[config.mk]
export PLATFORM = asap7
export DESIGN_NAME = branch_resolver
export DESIGN_NICKNAME = d
export VERILOG_FILES = /design/src/rtl/branch_resolver.sv
export SDC_FILE = /design/constraint.sdc
export NUM_CORES = 1
export LEC_CHECK = 0
export ABC_AREA = 1
export BUFFER_PORTS_ARGS = -buffer_cell BUFx2_ASAP7_75t_R
export CAP_MARGIN = 30
export CORE_MARGIN = 1
export CORE_UTILIZATION = 47
export CORNER = BC
export DETAILED_ROUTE_END_ITERATION = 7
export PLACE_DENSITY = 0.8
export SLEW_MARGIN = 10
export SYNTH_ARGS = -nofsm -noshare
export SYNTH_HDL_FRONTEND = slang
export SYNTH_SLANG_ARGS = --single-unit
[constraint.sdc]
# times in ps, capacitances in fF
create_clock -name clk -period 160 [get_ports clk]
set_input_delay 32 -clock clk [delete_from_list [all_inputs] [get_ports clk]]
set_output_delay 32 -clock clk [all_outputs]
set_load 0.5 [all_outputs]
[src/rtl/branch_resolver.sv]
// Purpose: captures the comparator result word into {lt,eq,gt} flags and answers branch-condition queries.
// Latency: br_ack pulses in the cycle after the 2nd edge once br_req is seen with flags available.
// Backpressure: cmp_ready drops only while a decision is being resolved; br_req waits in WAIT until flags exist.
module branch_resolver #(
   parameter int CNT_W = 8
) (
   input  logic             clk,
   input  logic             rst_n,
   input  logic [7:0]       cmp_y,
   input  logic             cmp_valid,
   output logic             cmp_ready,
   input  logic             br_req,
   input  logic [2:0]       br_cond,
   output logic             br_ack,
   output logic             br_taken,
   output logic [2:0]       flags,
   output logic             flags_valid,
   output logic             cmp_err,
   output logic [CNT_W-1:0] br_count
);

   localparam logic [1:0] S_IDLE    = 2'd0;
   localparam logic [1:0] S_WAIT    = 2'd1;
   localparam logic [1:0] S_RESOLVE = 2'd2;
   localparam logic [1:0] S_DONE    = 2'd3;

   localparam logic [2:0] C_EQ     = 3'b000;
   localparam logic [2:0] C_NE     = 3'b001;
   localparam logic [2:0] C_GT     = 3'b010;
   localparam logic [2:0] C_LT     = 3'b011;
   localparam logic [2:0] C_GE     = 3'b100;
   localparam logic [2:0] C_LE     = 3'b101;
   localparam logic [2:0] C_ALWAYS = 3'b110;
   localparam logic [2:0] C_NEVER  = 3'b111;

   logic [1:0]       r_state;
   logic [1:0]       w_state_nxt;
   logic [2:0]       r_flags;
   logic             r_flags_valid;
   logic             r_cmp_err;
   logic             r_br_ack;
   logic             r_br_taken;
   logic [CNT_W-1:0] r_br_count;

   logic             w_xfer;
   logic             w_well_formed;
   logic             w_good_cap;
   logic             w_cond_hit;

   // Flags are frozen while a decision is computed, so the input is only stalled in RESOLVE.
   assign cmp_ready     = (r_state != S_RESOLVE);
   assign w_xfer        = cmp_valid & cmp_ready;
   assign w_well_formed = (cmp_y[7:3] == 5'd0) &&
                          ((cmp_y[2:0] == 3'b001) || (cmp_y[2:0] == 3'b010) || (cmp_y[2:0] == 3'b100));
   assign w_good_cap    = w_xfer & w_well_formed;

   // Evaluate the requested condition against the registered {lt, eq, gt} flags.
   always_comb begin
      w_cond_hit = 1'b0;
      case (br_cond)
         C_EQ:     w_cond_hit = r_flags[1];
         C_NE:     w_cond_hit = ~r_flags[1];
         C_GT:     w_cond_hit = r_flags[0];
         C_LT:     w_cond_hit = r_flags[2];
         C_GE:     w_cond_hit = r_flags[0] | r_flags[1];
         C_LE:     w_cond_hit = r_flags[2] | r_flags[1];
         C_ALWAYS: w_cond_hit = 1'b1;
         C_NEVER:  w_cond_hit = 1'b0;
         default:  w_cond_hit = 1'b0;
      endcase
   end

   // Next-state logic; a well-formed capture on the request edge counts as flags being available.
   always_comb begin
      w_state_nxt = r_state;
      case (r_state)
         S_IDLE: begin
            if (br_req) begin
               if (r_flags_valid || w_good_cap) w_state_nxt = S_RESOLVE;
               else                             w_state_nxt = S_WAIT;
            end
         end
         S_WAIT: begin
            if (w_good_cap) w_state_nxt = S_RESOLVE;
         end
         S_RESOLVE: begin
            w_state_nxt = S_DONE;
         end
         S_DONE: begin
            if (!br_req) w_state_nxt = S_IDLE;
         end
         default: w_state_nxt = S_IDLE;
      endcase
   end

   // State register; reset abandons any query in flight.
   always_ff @(posedge clk) begin
      if (!rst_n) r_state <= S_IDLE;
      else        r_state <= w_state_nxt;
   end

   // Flag capture: malformed words complete the handshake but only raise the sticky error.
   always_ff @(posedge clk) begin
      if (!rst_n) begin
         r_flags       <= 3'b000;
         r_flags_valid <= 1'b0;
         r_cmp_err     <= 1'b0;
      end else if (w_xfer) begin
         if (w_well_formed) begin
            r_flags       <= cmp_y[2:0];
            r_flags_valid <= 1'b1;
         end else begin
            r_cmp_err     <= 1'b1;
         end
      end
   end

   // Decision outputs: one-cycle ack, held taken bit, wrapping completion counter.
   always_ff @(posedge clk) begin
      if (!rst_n) begin
         r_br_ack   <= 1'b0;
         r_br_taken <= 1'b0;
         r_br_count <= '0;
      end else if (r_state == S_RESOLVE) begin
         r_br_ack   <= 1'b1;
         r_br_taken <= w_cond_hit;
         r_br_count <= r_br_count + {{(CNT_W-1){1'b0}}, 1'b1};
      end else begin
         r_br_ack   <= 1'b0;
      end
   end

   assign br_ack      = r_br_ack;
   assign br_taken    = r_br_taken;
   assign flags       = r_flags;
   assign flags_valid = r_flags_valid;
   assign cmp_err     = r_cmp_err;
   assign br_count    = r_br_count;

endmodule

==> flow_metrics.tcl, run 1 <==
set metrics [dict create \
    area_delta_synth_final_pct 35.9 \
    netlist_instances 113 \
    numClockSinks 17 \
    synth_nets 128 \
    cts-hold-fix-buffers 0 \
    finalPower_mw 0.322 \
    clk_pin_slew_worst_paths_ps 21 \
    routed_wl_microns 251 \
    cts_tree "done" \
    violations "negative setup slack" \
    critPathLaunchType "flop" \
    vdd_ir_drop_max_mv 7.65 \
    die_height_microns 7.39 \
    ioPinCount 31 \
    combinationalPowerShare 0.217 \
    dieWidth_microns 7.39 \
    critPathCaptureType "primary output" \
    grtUsageTotal 0.0640 \
    h-tree-depth 1 \
    sequentialPowerShare 0.521 \
    period_share 1.04 \
    final_nets 175 \
    dr_total_vias 1046 \
    p_clk_frac 0.262 \
    yosysWarnings 1 \
    critPathMaxFanout 2 \
    ys_ff_latch 17 \
    grt_pass1_vias 1064 \
    hpwl_microns 205 \
    diodes 0 \
    yosys.area_share.adder 0 \
    finalHoldViolations 0 \
    relSlewSlack 0.874 \
    synth_comb_area_leader "simple AND/OR/NAND/NOR gates" \
    dieArea_sq_um 54.7 \
    p_per_area_nw_per_um2 17300 \
    final_util 0.678 \
    gp_congestion 0.478 \
    drv_slew 0 \
    final_common_cell "BUFx2" \
    dr.pass1.iters 2 \
    cts.path.max_buffers 2 \
    port_buffers 30 \
    sw_frac_of_total 0.279 \
    ys_async_sr_fraction 0 \
    fmax_mhz 6030 \
    fin_crit_ps 166 \
    root_buffer "BUFx2" \
    worst_slack_ps -5.88 \
    grt_overflow 0 \
    synth-main-ff-cell "DFFHQNx1" \
    initial_core_util 0.499 \
    power_report.internal_total_mw 0.233 \
    wl_m4_microns 21 \
    syn-cell-area_sq_um 13.7 \
    grt_max_degree 14 \
    cp_data_required_time_ps 128 \
    drt-m2-wl_microns 84 \
    place_ws_ps 1.08 \
    p_sw_mw 0.0899 \
    path_class "flop to primary output" \
    drt-initial-drc-count 28 \
    vias_per_cell 5.31 \
    status "finished, violations left" \
    ys_types 21 \
    worst_slew_pin_slew_ps 40.2 \
    holdCritPathClass "input pin to flop" \
    rsz0062_at_grt "true" \
    synth-simple-area-share 0.328 \
    maxCapViolCount 0 \
    syn_area_per_cell_sq_um 0.121 \
    fill_cells 148 \
    drt-wirelength-per-cell_microns 1.27 \
    final_cell_mix "BUFx2 (33), INVx1 (21), DFFHQNx1 (16)" \
    setup_viol 7 \
    worst_ep_arrival_time_ps 134 \
    coreArea_sq_um 27.4 \
    grt_pass1_wl_microns 427 \
    ant_nets 0 \
    placementRows 19 \
    p_leak_nw 12.2 \
    clk_latency_ps 33 \
    synth_compound_area_frac 0.220 \
    drive_gt1_frac 0.447 \
    dr_wl_m3_microns 127 \
    synth_xor_xnor_area_share 0 \
    drcViolationCount 0 \
    synth.yosys.seq_area_share 0.362 \
    numCtsBuffers 3 \
    final.setup_skew_ps 2.11 \
]
-- flip-flops by register name, summed over array words and instances, names as in the netlist --
name and flops:
flags_valid 1, br_taken 1, r_state 2, br_ack 1, flags 3, cmp_err 1
br_count 8
-- synthesized netlist by cell type (2+ instances only) --
cell,number,share of area
DFFHQNx1,17,0.36
NOR2x1,12,0.077
OAI21x1,8,0.068
AND2x4,2,0.021
NAND2x2,2,0.021
OA21x2,10,0.075
INVx4,2,0.013
AOI21x1,3,0.026
INVx1,21,0.067
AND3x1,7,0.045
AO21x1,6,0.038
AND2x2,2,0.013
NAND2x1,11,0.070
NOR2x2,3,0.032
-- cell type report --
class	count	area (sq um)	area share
multi-input cells	71	7.49	0.403
repair buffers	43	3.57	0.192
inverters	24	1.15	0.0620
flip-flops and latches	17	4.97	0.267
clock buffers	4	0.292	0.0157
well taps	38	1.11	0.0596
-- critical path: stages (launching register included) --
cell and delay (ps):
DFFHQNx2 50, INVx4 9, NOR2x2 11, INVx4 8, BUFx6f 12, BUFx6f 10
-- worst paths after layout --
path	startpoint	to	slack [ps]	cells past startpoint
hold reg to reg	cmp_err	cmp_err	38	1
setup / recovery	r_state[0]	cmp_ready	-6	5
setup reg to reg	r_state[0]	r_state[0]	-5	9
hold / removal	br_req	r_state[1]	21	3
-- through the flow --
step / TNS [ps] / hold slack [ps] / instance area (sq um) / cells
floorplan: -56.9 / 35.3 / 13.7 / 113
CTS: -13.6 / 19.8 / 18.4 / 196
detailed placement: 0 / 36.6 / 17.7 / 189
global placement: 0 / 36.4 / 17.7 / 189
global route: -71.2 / 20.5 / 18.6 / 197
finish: -24.3 / 20.7 / 18.6 / 197
-- repair_timing --
action,4_1_cts,5_1_grt
pin swaps,3,9
setup buffers,3,1
endpoints found under the setup margin,1,10
resized for setup,3,1
hold endpoints to repair,0,0
-- metal layers --
metal	vias up	global-route usage	part of all wire
M2	537	0.121	0.33
M5	0	0.0416	0.072
M1	447	-	-
M7	-	0	0
M6	0	0	0
M3	48	0.128	0.51
M4	14	0.0247	0.084
-- power by group through the flow --
| stage | sequential [mW] | combinational, mW | clock, mW |
|---|---|---|---|
| 2_1_floorplan | 0.176 | 0.0389 | 0 |
| 6_report | 0.168 | 0.0698 | 0.0846 |
| 5_1_grt | 0.168 | 0.0730 | 0.0898 |
| 3_3_place_gp | 0.175 | 0.0619 | 0 |
| 3_5_place_dp | 0.174 | 0.0631 | 0 |
| 4_1_cts | 0.168 | 0.0677 | 0.0852 |
-- cell families after synthesis --
group,after synthesis
flip-flops,17
buffers and inverters,25
AND/OR/NAND/NOR,43
AO/OA/AOI/OAI,28
No activity file was read; power rests on OpenSTA's default activity.
==> run 2: changes to the inputs <==
--- a/config.mk
+++ b/config.mk
@@ -12,7 +12,10 @@
 export CORE_UTILIZATION = 47
 export CORNER = BC
 export DETAILED_ROUTE_END_ITERATION = 7
+export GPL_ROUTABILITY_DRIVEN = 1
 export PLACE_DENSITY = 0.8
+export RECOVER_POWER = 25
+export SETUP_SLACK_MARGIN = 15.0
 export SLEW_MARGIN = 10
 export SYNTH_ARGS = -nofsm -noshare
 export SYNTH_HDL_FRONTEND = slang
==> run 2 against run 1 <==
  * The flow still finishes with violations (negative setup slack)
  * Fmax is 0.44% higher
  * Combinational power is 1% higher
  * Die area stayed put
  * Cell area is 2.5% higher
  * Non-clock buffer count is 3 higher
  * Largest power group unchanged
==> flow_metrics.tcl, run 2 (synthesis results as in run 1) <==
set metrics [dict create \
    p_leak_nw 12.8 \
    dpl_cell_area_sq_um 17.7 \
    ioPinCount 31 \
    h-tree-depth 1 \
    setup_viol 5 \
    fin_area_sq_um 19.1 \
    drt-initial-drc-count 4 \
    cp_top_family "flip-flops" \
    coreArea_sq_um 27.4 \
    dr_total_vias 1013 \
    dieArea_sq_um 54.7 \
    final_common_cell "BUFx2" \
    vias_per_cell 5.07 \
    numClockSinks 17 \
    grt_pass1_vias 1061 \
    drt-wirelength-per-cell_microns 1.17 \
    maxCapViolCount 0 \
    root_buffer "BUFx2" \
    finalHoldViolations 0 \
    grtUsageTotal 0.0606 \
    crit_start "r_state[0]" \
    die_height_microns 7.39 \
    period_share 1.03 \
    dieWidth_microns 7.39 \
    ff2ff_setup_slack_ps -4 \
    drv_slew 0 \
    rr_endpoint "r_state[1]" \
    worst_slew_pin_slew_ps 39.5 \
    relSlewSlack 0.876 \
    drive_gt1_frac 0.469 \
    final_nets 178 \
    hold_depth 3 \
    worst_slack_ps -5.16 \
    routed_wl_microns 233 \
    worstHoldStart "br_req" \
    critPathLaunchType "flop" \
    worst_ep_arrival_time_ps 133 \
    dr.pass1.iters 2 \
    placementRows 19 \
    fmax_mhz 6050 \
    ant_nets 0 \
    initial_core_util 0.499 \
    grt_overflow 0 \
    crit_buf_inv 4 \
    clk_pin_slew_worst_paths_ps 22 \
    vdd_ir_drop_max_mv 10.6 \
    fill_cells 158 \
    cts.path.max_buffers 2 \
    critPathMaxFanout 2 \
    clk_latency_ps 33 \
    r2r-start "r_state[0]" \
    grt_max_degree 14 \
    holdCritPathClass "input pin to flop" \
    port_buffers 30 \
    violations "negative setup slack" \
    max_stage_delay_ps 50 \
    final.setup_skew_ps 2.78 \
    cp_data_required_time_ps 128 \
    critPathCaptureType "primary output" \
    crit_slowest_cell "DFFHQNx2" \
    holdWs_ps 20.6 \
    crit_chain "INVx4, NOR2x2, INVx4, BUFx6f, BUFx6f" \
    hpwl_microns 196 \
    ff2ff_path_depth 9 \
    rsz0062_at_grt "true" \
    status "finished, violations left" \
    largest_register_ffs 8 \
    numCtsBuffers 3 \
    final_cell_mix "BUFx2 (31), INVx1 (19), DFFHQNx1 (16)" \
    grt_pass1_wl_microns 416 \
    fin_crit_ps 165 \
    hold_end "r_state[1]" \
    path_class "flop to primary output" \
    drcViolationCount 0 \
    gp_congestion 0.490 \
    p_per_area_nw_per_um2 18800 \
    cts_tree "done" \
    diodes 0 \
    area_delta_synth_final_pct 39.3 \
]
[run 2: changes by cell type in the layout (fill, tap and decap cells not counted)]
cell	before	now
BUFx12	0	1
BUFx2	33	31
BUFx3	10	14
INVx1	21	19
INVx2	1	3
[run 2: area by class of cell]
type,instances,area [sq um],share of cell area
clock buffers,4,0.452,0.0237
inverters,24,1.18,0.0620
multi-input cells,71,7.49,0.393
flip-flops and latches,17,4.97,0.261
well taps,38,1.11,0.0581
repair buffers,46,3.85,0.202
[run 2: power by group]
group          switching (mW)  internal, mW
clock network          0.0521        0.0675
registers             0.00347         0.165
logic                  0.0351        0.0355
[run 2: worst min-delay path: stages]
cell     delay (ps)
BUFx2            13
NAND3x1          13
AOI21x1           7
[run 2: through the flow]
stage          std cells  setup slack (ps)  total power, mW  TNS (ps)  utilization
6_report             200             -5.16            0.358     -14.1        0.695
5_1_grt              200             -11.0            0.368     -53.7        0.695
4_1_cts              197             -4.60            0.357     -12.6        0.682
3_5_place_dp         189              1.88            0.237         0        0.646
3_3_place_gp         189              3.60            0.237         0        0.646
2_1_floorplan        113             -9.37            0.215     -59.9            -
[run 2: worst max path at each step]
stage,to,cells past startpoint,slack [ps]
floorplan,br_count[4],7,-9
global route,r_state[1],9,-11
detailed placement,br_count[7],6,2
CTS,cmp_ready,5,-5
global placement,br_count[7],6,4
finish,cmp_ready,5,-5
[run 2: what timing repair did]
| action | in CTS | in global routing |
|---|---|---|
| gates resized for setup | 3 | 3 |
| hold buffers | 0 | 0 |
| pin swaps | 6 | 6 |
| setup buffers | 4 | 3 |
| setup endpoints to repair | 11 | 15 |
[run 2: metal layers]
| metal | global-route usage | routed length, microns | vias up |
|---|---|---|---|
| M1 | - | - | 453 |
| M2 | 0.116 | 82 | 503 |
| M3 | 0.119 | 108 | 44 |
| M4 | 0.0311 | 27 | 13 |
| M5 | 0.0334 | 15 | 0 |
| M6 | 0 | 0 | 0 |
| M7 | 0 | 0 | - |
==> run 3: changes to the inputs <==
--- a/config.mk
+++ b/config.mk
@@ -6,14 +6,14 @@
 export NUM_CORES = 1
 export LEC_CHECK = 0
 export ABC_AREA = 1
-export BUFFER_PORTS_ARGS = -buffer_cell BUFx2_ASAP7_75t_R
 export CAP_MARGIN = 30
 export CORE_MARGIN = 1
-export CORE_UTILIZATION = 47
+export CORE_UTILIZATION = 55
 export CORNER = BC
 export DETAILED_ROUTE_END_ITERATION = 7
+export DONT_BUFFER_PORTS = 1
 export GPL_ROUTABILITY_DRIVEN = 1
-export PLACE_DENSITY = 0.8
+export PLACE_DENSITY = 0.79
 export RECOVER_POWER = 25
 export SETUP_SLACK_MARGIN = 15.0
 export SLEW_MARGIN = 10
==> run 3 against run 2 <==
  * The run now ends clean
  * Sequential cell count unchanged
  * Die area down 11%
  * Fmax grew 6.1%
  * Critical path type is now flop to flop
  * Largest cell class unchanged
==> flow_metrics.tcl, run 3 (synthesis results as in run 1) <==
set metrics [dict create \
    grt_overflow 0 \
    cts.path.max_buffers 2 \
    vias_per_cell 5.46 \
    final_util 0.683 \
    dr_wl_m3_microns 105 \
    grtUsageTotal 0.0594 \
    hold_depth 2 \
    final.setup_skew_ps 2.02 \
    gp_congestion 0.491 \
    rsz0062_at_grt "true" \
    dieArea_sq_um 48.8 \
    ant_nets 0 \
    multi_input_area_sq_um 7.49 \
    drv_slew 0 \
    worstHoldStart "br_req" \
    dr.pass1.iters 3 \
    critPathCaptureType "flop" \
    cp_data_required_time_ps 184 \
    grt_pass1_vias 974 \
    port_buffers 0 \
    diodes 0 \
    clk_latency_ps 32 \
    finalPower_mw 0.302 \
    numCtsBuffers 3 \
    coreArea_sq_um 23.9 \
    placementRows 18 \
    hpwl_microns 183 \
    final_cell_mix "INVx1 (20), DFFHQNx1 (16), NOR2x1 (12)" \
    drcViolationCount 0 \
    p_per_area_nw_per_um2 18500 \
    worst_slew_pin_slew_ps 39.1 \
    setup_viol 0 \
    ff2ff_path_depth 8 \
    drive_gt1_frac 0.341 \
    die_height_microns 6.99 \
    grt_max_degree 14 \
    dr_total_vias 917 \
    final_nets 148 \
    numClockSinks 17 \
    relSlewSlack 0.878 \
    final_common_cell "INVx1" \
    period_share 0.973 \
    rr_endpoint "r_state[1]" \
    hold_end "r_state[1]" \
    dpl_cell_area_sq_um 15.6 \
    fmax_mhz 6420 \
    critPathLaunchType "flop" \
    ioPinCount 31 \
    drt-initial-drc-count 6 \
    fin_area_sq_um 16.3 \
    drt-m2-wl_microns 79 \
    path_class "flop to flop" \
    seq_area_sq_um 4.97 \
    fill_cells 136 \
    vdd_ir_drop_max_mv 8.97 \
    fin_crit_ps 156 \
    clk_pin_slew_worst_paths_ps 21 \
    finalHoldViolations 0 \
    root_buffer "BUFx2" \
    h-tree-depth 1 \
    wl_m4_microns 15 \
    worst_ep_arrival_time_ps 180 \
    ff2ff_setup_slack_ps 4 \
    holdCritPathClass "input pin to flop" \
    top_layer "M5" \
    drt-wirelength-per-cell_microns 1.29 \
    status "finished clean" \
    initial_core_util 0.573 \
    r2r-start "r_state[0]" \
    area_delta_synth_final_pct 19.2 \
    critPathMaxFanout 6 \
    p_leak_nw 10.1 \
    maxCapViolCount 0 \
    cts_tree "done" \
    routed_wl_microns 217 \
    largest_register_ffs 8 \
    grt_pass1_wl_microns 377 \
    dieWidth_microns 6.99 \
]
-- run 3: changes by cell type in the layout (fill, tap and decap cells not counted) --
| cell | delta |
|---|---|
| BUFx2 | -22 |
| BUFx6f | -4 |
| BUFx12 | -1 |
| INVx1 | +1 |
| BUFx3 | -3 |
| INVx2 | -1 |
-- run 3: timing repair --
item,4_1_cts,5_1_grt
pin swaps,5,7
resized for setup,0,1
setup buffers,1,0
gates cloned,0,0
endpoints found under the hold margin,9,5
hold buffers,4,1
setup endpoints to repair,11,14
-- run 3: final cells by class --
class                   count  area share
repair buffers             16      0.0814
multi-input cells          71       0.460
well taps                  36      0.0644
clock buffers               4      0.0179
inverters                  24      0.0716
flip-flops and latches     17       0.305
-- run 3: report_power, final --
| part | total (mW) | switching (mW) | internal, mW |
|---|---|---|---|
| sequential | 0.168 | 0.00338 | 0.165 |
| combinational | 0.0510 | 0.0276 | 0.0234 |
| clock | 0.0829 | 0.0495 | 0.0334 |
| total | 0.302 | 0.0805 | 0.222 |
-- run 3: worst max path at each step --
stage	endpoint	depth (start not counted)	start	slack [ps]
finish	r_state[1]	8	r_state[0]	4
global route	r_state[1]	8	r_state[0]	-2
CTS	br_count[7]	6	r_state[0]	4
detailed placement	br_count[7]	6	r_state[0]	2
global placement	br_count[7]	6	r_state[0]	4
floorplan	br_count[4]	7	r_state[0]	-9
-- run 3: per-stage QoR --
stage | setup slack, ps | setup TNS, ps | cells | hold WS, ps
2_1_floorplan | -9.37 | -59.9 | 113 | 35.3
3_3_place_gp | 3.89 | 0 | 158 | 33.2
3_5_place_dp | 2.47 | 0 | 158 | 33.5
4_1_cts | 3.72 | 0 | 167 | -3.73
5_1_grt | -1.53 | -1.53 | 168 | 4.00
6_report | 4.35 | 0 | 168 | 4.41
-- run 3: metal layers --
metal,GRT usage,up-vias
M7,0,-
M6,0,0
M5,0.0336,0
M4,0.0177,20
M3,0.127,48
M2,0.111,456
M1,-,393
-- run 3: worst max-delay path, stage by stage, from the launching register on --
cell	delay [ps]
DFFHQNx2	50
INVx4	9
NOR2x2	12
INVx4	9
AND2x4	17
NAND3x2	12
OAI21x1	16
OAI21x1	12
AOI21x1	9
